File: src/rtl/uart_rx_engine.sv
// UART receive engine: oversampled start detect, mid-bit sampling, LSB-first
// deserialisation, optional parity, 1/2 stop bits, valid/ready output register.
module uart_rx_engine #(
  parameter int DATA_BITS  = 8,
  parameter int OVERSAMPLE = 16,
  parameter int PARITY_EN  = 0,
  parameter int PARITY_ODD = 0,
  parameter int STOP_BITS  = 1
) (
  input  logic                 clk,
  input  logic                 reset,
  input  logic                 baud_tick,
  input  logic                 rx,
  input  logic                 rx_ready,
  output logic [DATA_BITS-1:0] rx_data,
  output logic                 rx_valid,
  output logic                 parity_err,
  output logic                 frame_err,
  output logic                 overrun,
  output logic                 busy
);

  localparam int TW = $clog2(OVERSAMPLE);
  localparam int BW = $clog2(DATA_BITS + 1);
  localparam logic [TW-1:0] TICK_MID  = TW'(OVERSAMPLE / 2 - 1);
  localparam logic [TW-1:0] TICK_LAST = TW'(OVERSAMPLE - 1);
  localparam logic [BW-1:0] LAST_DATA = BW'(DATA_BITS - 1);
  localparam logic [BW-1:0] LAST_STOP = BW'(STOP_BITS - 1);
  localparam logic HAS_PARITY = (PARITY_EN != 0);
  localparam logic ODD_PARITY = (PARITY_ODD != 0);

  localparam logic [2:0] S_IDLE   = 3'd0;
  localparam logic [2:0] S_START  = 3'd1;
  localparam logic [2:0] S_DATA   = 3'd2;
  localparam logic [2:0] S_PARITY = 3'd3;
  localparam logic [2:0] S_STOP   = 3'd4;

  logic [2:0]           state;
  logic [TW-1:0]        tick_cnt;
  logic [BW-1:0]        bit_cnt;
  logic [DATA_BITS-1:0] shreg;
  logic                 perr;
  logic                 ferr;
  logic                 rx_meta;
  logic                 rx_s;
  logic                 full_pt;
  logic                 done;

  // Line idles high, so the synchroniser resets to 1 to avoid a false start bit.
  always_ff @(posedge clk) begin
    if (reset) begin
      rx_meta <= 1'b1;
      rx_s    <= 1'b1;
    end else begin
      // NOTE: non-blocking assignments keep the two flops a true 2-stage shift.
      rx_meta <= rx;
      rx_s    <= rx_meta;
    end
  end

  // NOTE: done is a combinational strobe so the output register loads on the
  // same edge as the last stop sample; continuous assigns cannot infer latches.
  assign full_pt = baud_tick && (tick_cnt == TICK_LAST);
  assign done    = (state == S_STOP) && full_pt && (bit_cnt == LAST_STOP);
  assign busy    = (state != S_IDLE);

  always_ff @(posedge clk) begin
    if (reset) begin
      state    <= S_IDLE;
      tick_cnt <= '0;
      bit_cnt  <= '0;
      shreg    <= '0;
      perr     <= 1'b0;
      ferr     <= 1'b0;
    end else begin
      case (state)
        S_IDLE: begin
          tick_cnt <= '0;
          if (!rx_s) state <= S_START;
        end
        S_START: if (baud_tick) begin
          if (tick_cnt == TICK_MID) begin
            tick_cnt <= '0;
            bit_cnt  <= '0;
            perr     <= 1'b0;
            ferr     <= 1'b0;
            state    <= rx_s ? S_IDLE : S_DATA;
          end else begin
            tick_cnt <= tick_cnt + 1'b1;
          end
        end
        S_DATA: if (baud_tick) begin
          if (tick_cnt == TICK_LAST) begin
            tick_cnt <= '0;
            shreg    <= {rx_s, shreg[DATA_BITS-1:1]};
            if (bit_cnt == LAST_DATA) begin
              bit_cnt <= '0;
              state   <= HAS_PARITY ? S_PARITY : S_STOP;
            end else begin
              bit_cnt <= bit_cnt + 1'b1;
            end
          end else begin
            tick_cnt <= tick_cnt + 1'b1;
          end
        end
        S_PARITY: if (baud_tick) begin
          if (tick_cnt == TICK_LAST) begin
            tick_cnt <= '0;
            perr     <= ((^shreg) ^ rx_s) != ODD_PARITY;
            state    <= S_STOP;
          end else begin
            tick_cnt <= tick_cnt + 1'b1;
          end
        end
        S_STOP: if (baud_tick) begin
          if (tick_cnt == TICK_LAST) begin
            tick_cnt <= '0;
            if (!rx_s) ferr <= 1'b1;
            // Leaving at mid stop bit gives half a bit of margin for the next start edge.
            if (bit_cnt == LAST_STOP) state <= S_IDLE;
            else                      bit_cnt <= bit_cnt + 1'b1;
          end else begin
            tick_cnt <= tick_cnt + 1'b1;
          end
        end
        default: state <= S_IDLE;
      endcase
    end
  end

  // Output holding register: a new word may replace the old one only if the
  // old one is gone or being accepted on this very edge.
  always_ff @(posedge clk) begin
    if (reset) begin
      rx_data    <= '0;
      rx_valid   <= 1'b0;
      parity_err <= 1'b0;
      frame_err  <= 1'b0;
      overrun    <= 1'b0;
    end else begin
      overrun <= 1'b0;
      if (done) begin
        if (!rx_valid || rx_ready) begin
          rx_data    <= shreg;
          parity_err <= HAS_PARITY ? perr : 1'b0;
          frame_err  <= ferr | ~rx_s;
          rx_valid   <= 1'b1;
        end else begin
          overrun <= 1'b1;
        end
      end else if (rx_valid && rx_ready) begin
        rx_valid <= 1'b0;
      end
    end
  end

endmodule

File: config.mk
export PLATFORM = asap7
export DESIGN_NAME = uart_rx_engine
export DESIGN_NICKNAME = d
export VERILOG_FILES = /design/src/rtl/uart_rx_engine.sv
export SDC_FILE = /design/constraint.sdc
export NUM_CORES = 1
export LEC_CHECK = 0
export BUFFER_PORTS_ARGS = -buffer_cell BUFx2_ASAP7_75t_R
export CORE_MARGIN = 1.2
export CORE_UTILIZATION = 40
export CORNER = TC
export CTS_CLUSTER_SIZE = 10
export DETAILED_ROUTE_END_ITERATION = 7
export GPL_ROUTABILITY_DRIVEN = 1
export PLACE_DENSITY = 0.71
export SYNTH_ARGS = -nofsm -noshare
export SYNTH_HDL_FRONTEND = slang
export SYNTH_SLANG_ARGS = --single-unit
File: constraint.sdc
# times in ps, capacitances in fF
create_clock -name clk -period 310 [get_ports clk]
set_input_delay 46.5 -clock clk [delete_from_list [all_inputs] [get_ports clk]]
set_output_delay 46.5 -clock clk [all_outputs]
set_load 1 [all_outputs]
==> out/results.txt, run 1 <==
Yosys top cell by area - DFFHQNx1
XOR/XNOR Fraction of Synth Area - 1.25%
Register bit total from synthesis - 33
Adder-cell share of the synthesized area - 0%
Setup bufs post-CTS - 0
Power Dens Cells - 11,900 mW/mm2
Hold_buf cts - 0
Wire length on M2 - 178 um
Final WL - 429 um
Max-slew headroom - 80.6%
Crit-path max cell delay - 70 ps
Die area - 108 um2
Largest family of logic cells by synthesized area - simple AND/OR/NAND/NOR gates
Post_cts resized - 0
Post-route DRC violation count - 0
Synthesized cell area - 25.6 um2
Most frequent cells in the layout - 33 x INVx1, 33 x DFFHQNx1, 22 x OA211x2, 21 x NAND2x1, 21 x BUFx2
H-tree depth - 2
CP Max Fanout - 7
Ys flop type - DFFHQNx1
Die height - 10.4 um
Area contributors post-synth - DFFHQNx1 38%, OA211x2 10%, NAND2x1 7.2%, INVx1 5.6%, AND2x2 3.4%
Top sig layer - M5
Max Cap Viol - 0
Simple-gate area share of the yosys netlist - 26.5%
Core footprint - 62.2 um2
DR iter-0 viols - 64
Final Setup Violations - 0
Clock latency on the worst-skew pair - 53 ps
Register area share after synthesis - 37.6%
Crit. End Element - flip-flop
DIE WIDTH - 10.4 um
Ys Warns - 1
Total power - 0.344 mW
Status - finished clean
Initial core utilization - 41.1%
Req. time, crit path - 349 ps
CTS root buf - BUFx2
Vias per cell - 6.48
Critical path class - reg -> reg
Routed length on M4 - 32 um
CTS tree - done
Setup TNS - 0 ps
Final net count - 229
Total gr overflow - 0
Min Clock Period, post-route - 289 ps
Fmax - 3.46 GHz
Final setup skew - 5.54 ps
Layout area overhead - 13.4%
Wire length per cell - 1.52 um
RR Startpoint - tick_cnt[0]$_SDFFE_PP0P_
Startpoint Class - flip-flop
Gate Count Post-Synth - 205
I/O pin count - 18
Clock buffer depth - 2
Final Cycle Share - 93.1%
Yosys cell types - 33
Pin count of the biggest net entering global routing - 25
Slew Limit Fails - 0
Final HPWL DP - 312 um
FP Rows - 29
Worst path slowest cell - DFFHQNx1
ANT nets after route - 0
ANT cells - 0
Crit path from - tick_cnt[0]$_SDFFE_PP0P_
Async SR Flop Fraction - 0%
Hold_sp - rx
Syn_nets - 210
Vias in the first global route - 1,633
Worst R2R Setup Slack - 21 ps
VDD IR max - 3440 uV
Wire length on M3 - 204 um
Gr usage total - 5.14%
Vias - 1,835
DR pass1 iterations - 4
Worst path cell trace - OR4x2, AND2x4, AO221x1, OR5x1, OAI21x1
First-pass GRT wire length - 726 um
Critical path's top delay family - simple AND/OR/NAND/NOR gates
Worst-margin pin slew - 62.1 ps
RSZ-0062 raised after global routing - false
Share of cells above drive strength 1 - 36.9%
Synth top area share - 37.6%
Worst-path clk slew - 33 ps
WP buf/inv - 0
Gpl congestion - 0.489
Hold violation count in the final report - 0
CTS Sinks - 33
CP arrival - 328 ps
CTS Buf Count - 5
Hold WC Path Type - in -> reg
Avg Inst Size Synth - 0.125 um2
Port buffer count - 16
Static Leak - 28.7 nW
Post-synthesis compound-gate area fraction - 23.6%
==> path summary, 6_finish.rpt <==
kind | depth (start not counted) | to
setup reg to reg | 5 | state[2]$_SDFFE_PP0P_
hold / removal | 2 | rx_meta$_SDFF_PP1_
hold reg to reg | 1 | rx_s$_SDFF_PP1_
setup / recovery | 5 | state[2]$_SDFFE_PP0P_
==> logic make-up (layout without fill, tap and decap cells) <==
| kind of cell | count (synthesis) | in the layout |
|---|---|---|
| DFF | 33 | 33 |
| buffers and inverters | 45 | 65 |
| xor gates and xnor gates | 2 | 2 |
| and+or+nand+nor | 73 | 73 |
| other | 1 | 1 |
| AOI/OAI and AO/OA | 51 | 51 |
==> metal layers <==
metal | vias up | GRT usage (%)
M5 | 0 | 2.29
M4 | 15 | 1.84
M2 | 989 | 11.6
M6 | 0 | 0
M7 | - | 0
M1 | 738 | -
M3 | 93 | 9.44
==> state kept, by name (all words and copies together), names as in the netlist <==
name and flops:
rx_meta 1, tick_cnt 4, frame_err 1, rx_valid 1, ferr 1, bit_cnt 4, shreg 8, rx_data 8
state 3, overrun 1, rx_s 1
==> power by group <==
group	switching, mW	internal (mW)
combinational	0.0472	0.0406
clock	0.0460	0.0752
sequential	0.00499	0.130
total	0.0981	0.246
==> through the flow <==
step	instance area (um2)	std cells	util (%)	hold WS, ps	setup WS [ps]
6_report	29.0	283	46.6	11.3	21.3
5_1_grt	29.0	283	46.6	4.97	14.4
4_1_cts	29.0	283	46.6	9.33	24.5
3_5_place_dp	27.8	275	44.7	46.6	26.4
3_3_place_gp	27.8	275	44.7	45.9	26.6
2_1_floorplan	25.6	205	-	45.7	32.3
==> Yosys cell counts (6+ instances only) <==
| cell type | count |
|---|---|
| AND2x2 | 10 |
| AND3x1 | 9 |
| AO21x1 | 7 |
| BUFx2 | 6 |
| DFFHQNx1 | 33 |
| INVx1 | 33 |
| NAND2x1 | 21 |
| NOR2x1 | 7 |
| OA211x2 | 22 |
| OA21x2 | 6 |
| OR2x2 | 8 |
==> final cells by class <==
type,instances,area [um2]
fill,305,33.2
tie,1,0.0437
sequential,33,9.62
clock buffer,8,1.21
inverter,33,1.44
multi-input combinational,126,13.1
timing repair buffer,24,1.87
tap,58,1.69
==> worst register-to-register path, stage delays in order, from the launching register on <==
cell      delay [ps]
DFFHQNx1          70
OR4x2             62
AND2x4            26
AO221x1           48
OR5x1             58
OAI21x1           10
Power figures use the tool's default switching activity.
==> inputs of run 2 (changes only) <==
- CAP_MARGIN: not set -> 20
- CELL_PAD_IN_SITES_DETAIL_PLACEMENT: not set -> 1
- CELL_PAD_IN_SITES_GLOBAL_PLACEMENT: not set -> 1
- PLACE_DENSITY: 0.71 -> 0.83
- clock period: 310 -> 283 ps (I/O delays scaled with it)
==> out/results.txt, run 2 (synthesis results as in run 1) <==
Status - finished clean
DR iter-0 viols - 42
Gpl congestion - 0.497
Hold WC Path Type - in -> reg
Power Dens Cells - 11,300 mW/mm2
Most frequent cells in the layout - 33 x INVx1, 33 x DFFHQNx1, 22 x OA211x2, 22 x BUFx2, 21 x NAND2x1
Req. time, crit path - 331 ps
Vias in the first global route - 1,766
Vias - 1,848
Worst path slowest cell - DFFHQNx1
Final net count - 235
DR pass1 iterations - 3
Crit-path max cell delay - 63 ps
Final HPWL DP - 367 um
Worst hold slack - 10.3 ps
CTS Buf Count - 5
Slew Limit Fails - 0
Area post-placement - 28.4 um2
Critical path class - reg -> reg
Hold_buf cts - 0
Fmax - 3.66 GHz
Pin count of the biggest net entering global routing - 23
Min Clock Period, post-route - 273 ps
Worst path cell trace - OR4x2, NOR2x1, AND4x1, BUFx3, NAND2x1, OA211x2
Worst-path clk slew - 29 ps
ANT cells - 0
CP Max Fanout - 10
Top flop regs - rx_data x8, shreg x8
Port buffer count - 16
Initial core utilization - 41.1%
Clock latency on the worst-skew pair - 51 ps
Post-route DRC violation count - 0
Total gr overflow - 0
Static Leak - 28.9 nW
H-tree depth - 2
First-pass GRT wire length - 786 um
Worst-margin pin slew - 54.7 ps
Gr usage total - 5.64%
Max Cap Viol - 0
CP arrival - 321 ps
Register area - 9.62 um2
Die height - 10.4 um
VDD IR max - 2380 uV
WP buf/inv - 1
Final setup skew - 4.47 ps
Final Cycle Share - 96.6%
ANT nets after route - 0
Final WL - 473 um
Crit. End Element - flip-flop
Max-slew headroom - 82.9%
CTS tree - done
CTS root buf - BUFx2
Core footprint - 62.2 um2
I/O pin count - 18
DIE WIDTH - 10.4 um
Hold violation count in the final report - 0
Wire length per cell - 1.64 um
Layout area overhead - 13.2%
Die area - 108 um2
CTS Sinks - 33
Critical path's top delay family - simple AND/OR/NAND/NOR gates
Startpoint Class - flip-flop
Clock buffer depth - 2
Setup TNS - 0 ps
Share of cells above drive strength 1 - 38.7%
FP Rows - 29
RSZ-0062 raised after global routing - false
Fill count - 435
Area of the multi-input gates - 13.1 um2
Vias per cell - 6.42
Final Setup Violations - 0
Design Area, Final - 28.9 um2
run 2: cell count changes in the layout (fill, tap and decap cells not counted):
cell     before  now
BUFx3         8   13
AO221x2       0    1
BUFx6f        0    1
BUFx2        21   22
AO221x1       3    2
BUFx10        2    0
BUFx24        1    0
BUFx4f        0    1
run 2: through the flow:
stage	setup WS [ps]	total power [mW]	cells	util [%]
final	9.61	0.326	288	46.5
after global routing	1.37	0.338	288	46.5
after CTS	7.23	0.327	288	46.5
after detailed placement	8.53	0.259	281	45.6
after global placement	10.7	0.257	281	45.6
after floorplan	5.34	0.243	205	-
run 2: final cells by class:
type / count / share of cell area (%)
Multi-Input combinational cell: 126 / 45.4
Sequential cell: 33 / 33.3
Clock buffer: 7 / 1.92
Tie cell: 1 / 0.151
Tap cell: 58 / 5.85
Inverter: 33 / 4.99
Timing Repair Buffer: 30 / 8.47
run 2: worst register-to-register path: stages (launching register included):
cell,delay (ps)
DFFHQNx1,63
OR4x2,60
NOR2x1,18
AND4x1,46
BUFx3,37
NAND2x1,12
OA211x2,35
run 2: final timing paths:
check,to,cells past startpoint,from,slack [ps]
hold / removal,rx_meta$_SDFF_PP1_,2,rx,10
hold reg to reg,rx_s$_SDFF_PP1_,1,rx_meta$_SDFF_PP1_,45
setup / recovery,rx_data[4]$_SDFFE_PP0P_,6,tick_cnt[2]$_SDFFE_PP0P_,10
setup reg to reg,rx_data[4]$_SDFFE_PP0P_,6,tick_cnt[2]$_SDFFE_PP0P_,10
run 2: what timing repair did:
item | CTS | global route
endpoints found under the setup margin | 0 | 1
gates resized for setup | 0 | 1
setup buffers | 0 | 0
run 2: per-layer routing:
layer | track usage, % | routed length (um) | up-vias
M4 | 1.73 | 31 | 14
M6 | 0 | 0 | 0
M1 | - | - | 749
M5 | 2.06 | 12 | 0
M2 | 12.4 | 194 | 1007
M7 | 0 | 0 | -
M3 | 11.2 | 234 | 78
run 2: power breakdown:
part | switching [mW] | internal, mW | total, mW
logic | 0.0558 | 0.0513 | 0.107
registers | 0.00370 | 0.143 | 0.147
clock network | 0.0446 | 0.0279 | 0.0725
total | 0.104 | 0.222 | 0.326
==> inputs of run 3 (changes only) <==
- PLACE_DENSITY: 0.83 -> 0.68
- SETUP_SLACK_MARGIN: not set -> 15.0
==> out/results.txt, run 3 (synthesis results as in run 1) <==
DR pass1 iterations - 2
RSZ-0062 raised after global routing - true
CP Max Fanout - 7
Req. time, crit path - 322 ps
Initial core utilization - 41.1%
CTS root buf - BUFx2
Hold WC Path Type - in -> reg
FP Rows - 29
Max Cap Viol - 0
Area post-placement - 28.4 um2
H-tree depth - 2
Final Setup Violations - 0
Status - finished clean
Startpoint Class - flip-flop
Wire length on M2 - 187 um
ANT nets after route - 0
Gpl congestion - 0.489
Vias per cell - 6.40
DR iter-0 viols - 54
Vias in the first global route - 1,801
Die area - 108 um2
Share of cells above drive strength 1 - 40.2%
VDD IR max - 2430 uV
Fmax - 3.76 GHz
Top flop regs - rx_data x8, shreg x8
CTS Sinks - 33
Clock latency on the worst-skew pair - 51 ps
Power Dens Cells - 11,300 mW/mm2
Pin count of the biggest net entering global routing - 25
Hold violation count in the final report - 0
Worst-margin pin slew - 59.0 ps
Slew Limit Fails - 0
CTS Buf Count - 5
Static Leak - 30.3 nW
Final Core Density - 47.5%
Gr usage total - 5.51%
Worst setup margin - 17.1 ps
Final Cycle Share - 94.0%
Layout area overhead - 15.4%
Max-slew headroom - 81.6%
Post-route DRC violation count - 0
CTS tree - done
Wire length on M3 - 242 um
Design Area, Final - 29.5 um2
I/O pin count - 18
Critical path class - reg -> reg
Most frequent cells in the layout - 33 x INVx1, 33 x DFFHQNx1, 22 x OA211x2, 21 x NAND2x1, 21 x BUFx2
Total gr overflow - 0
Fill count - 429
Routed length on M4 - 30 um
Setup TNS - 0 ps
Final net count - 239
Final setup skew - 4.38 ps
Vias - 1,869
Core footprint - 62.2 um2
Final WL - 472 um
Worst Setup Slack post-DPL - 7.47 ps
Min Clock Period, post-route - 266 ps
Worst-path clk slew - 32 ps
DIE WIDTH - 10.4 um
Port buffer count - 16
First-pass GRT wire length - 789 um
Crit. End Element - flip-flop
CP arrival - 305 ps
Clock buffer depth - 2
Die height - 10.4 um
ANT cells - 0
Final HPWL DP - 359 um
Wire length per cell - 1.62 um
-- run 3: worst paths after layout --
check | from | endpoint | slack [ps] | cells past startpoint
max | tick_cnt[2]$_SDFFE_PP0P_ | state[0]$_SDFFE_PP0P_ | 17 | 5
min | rx | rx_meta$_SDFF_PP1_ | 9 | 2
max reg2reg | tick_cnt[2]$_SDFFE_PP0P_ | state[0]$_SDFFE_PP0P_ | 17 | 5
min reg2reg | rx_meta$_SDFF_PP1_ | rx_s$_SDFF_PP1_ | 46 | 1
-- run 3: report_power, final --
part	switching [mW]	leakage [nW]	internal, mW
clock network	0.0465	0.725	0.0343
logic	0.0556	22.3	0.0515
registers	0.00326	7.23	0.143
-- run 3: repair_timing --
action / in CTS / in global routing
resized for setup: 2 / 1
pin swaps: 0 / 1
setup buffers: 3 / 1
setup endpoints to repair: 17 / 17
hold buffers: 0 / 0
-- run 3: worst max-delay path: stages, from the launching register on --
cell and delay, ps:
DFFHQNx1 62, OR4x2 58, AND2x4 25, AO221x2 44, OR5x1 54, OAI21x1 10
-- run 3: layer usage --
layer / GRT usage [%] / vias up / part of all wire, %
M1: - / 757 / -
M2: 11.3 / 1015 / 40
M3: 11.8 / 82 / 51
M4: 1.99 / 15 / 6.4
M5: 1.45 / 0 / 2.3
M6: 0 / 0 / 0
M7: 0 / - / 0
-- run 3: metrics by stage --
stage | power (mW) | hold WS [ps] | instances
2_1_floorplan | 0.243 | 45.7 | 205
3_3_place_gp | 0.254 | 46.0 | 281
3_5_place_dp | 0.255 | 46.6 | 281
4_1_cts | 0.335 | 7.08 | 291
5_1_grt | 0.346 | 4.01 | 292
6_report | 0.334 | 8.70 | 292
-- run 3: cell type report --
cell class	instances	area, um2	share of cell area [%]
sequential	33	9.62	32.6
multi-input combinational	126	13.1	44.5
clock inverter	1	0.0729	0.247
timing repair buffer	34	2.92	9.89
tap	58	1.69	5.73
inverter	33	1.44	4.89
clock buffer	6	0.569	1.93
tie	1	0.0437	0.148
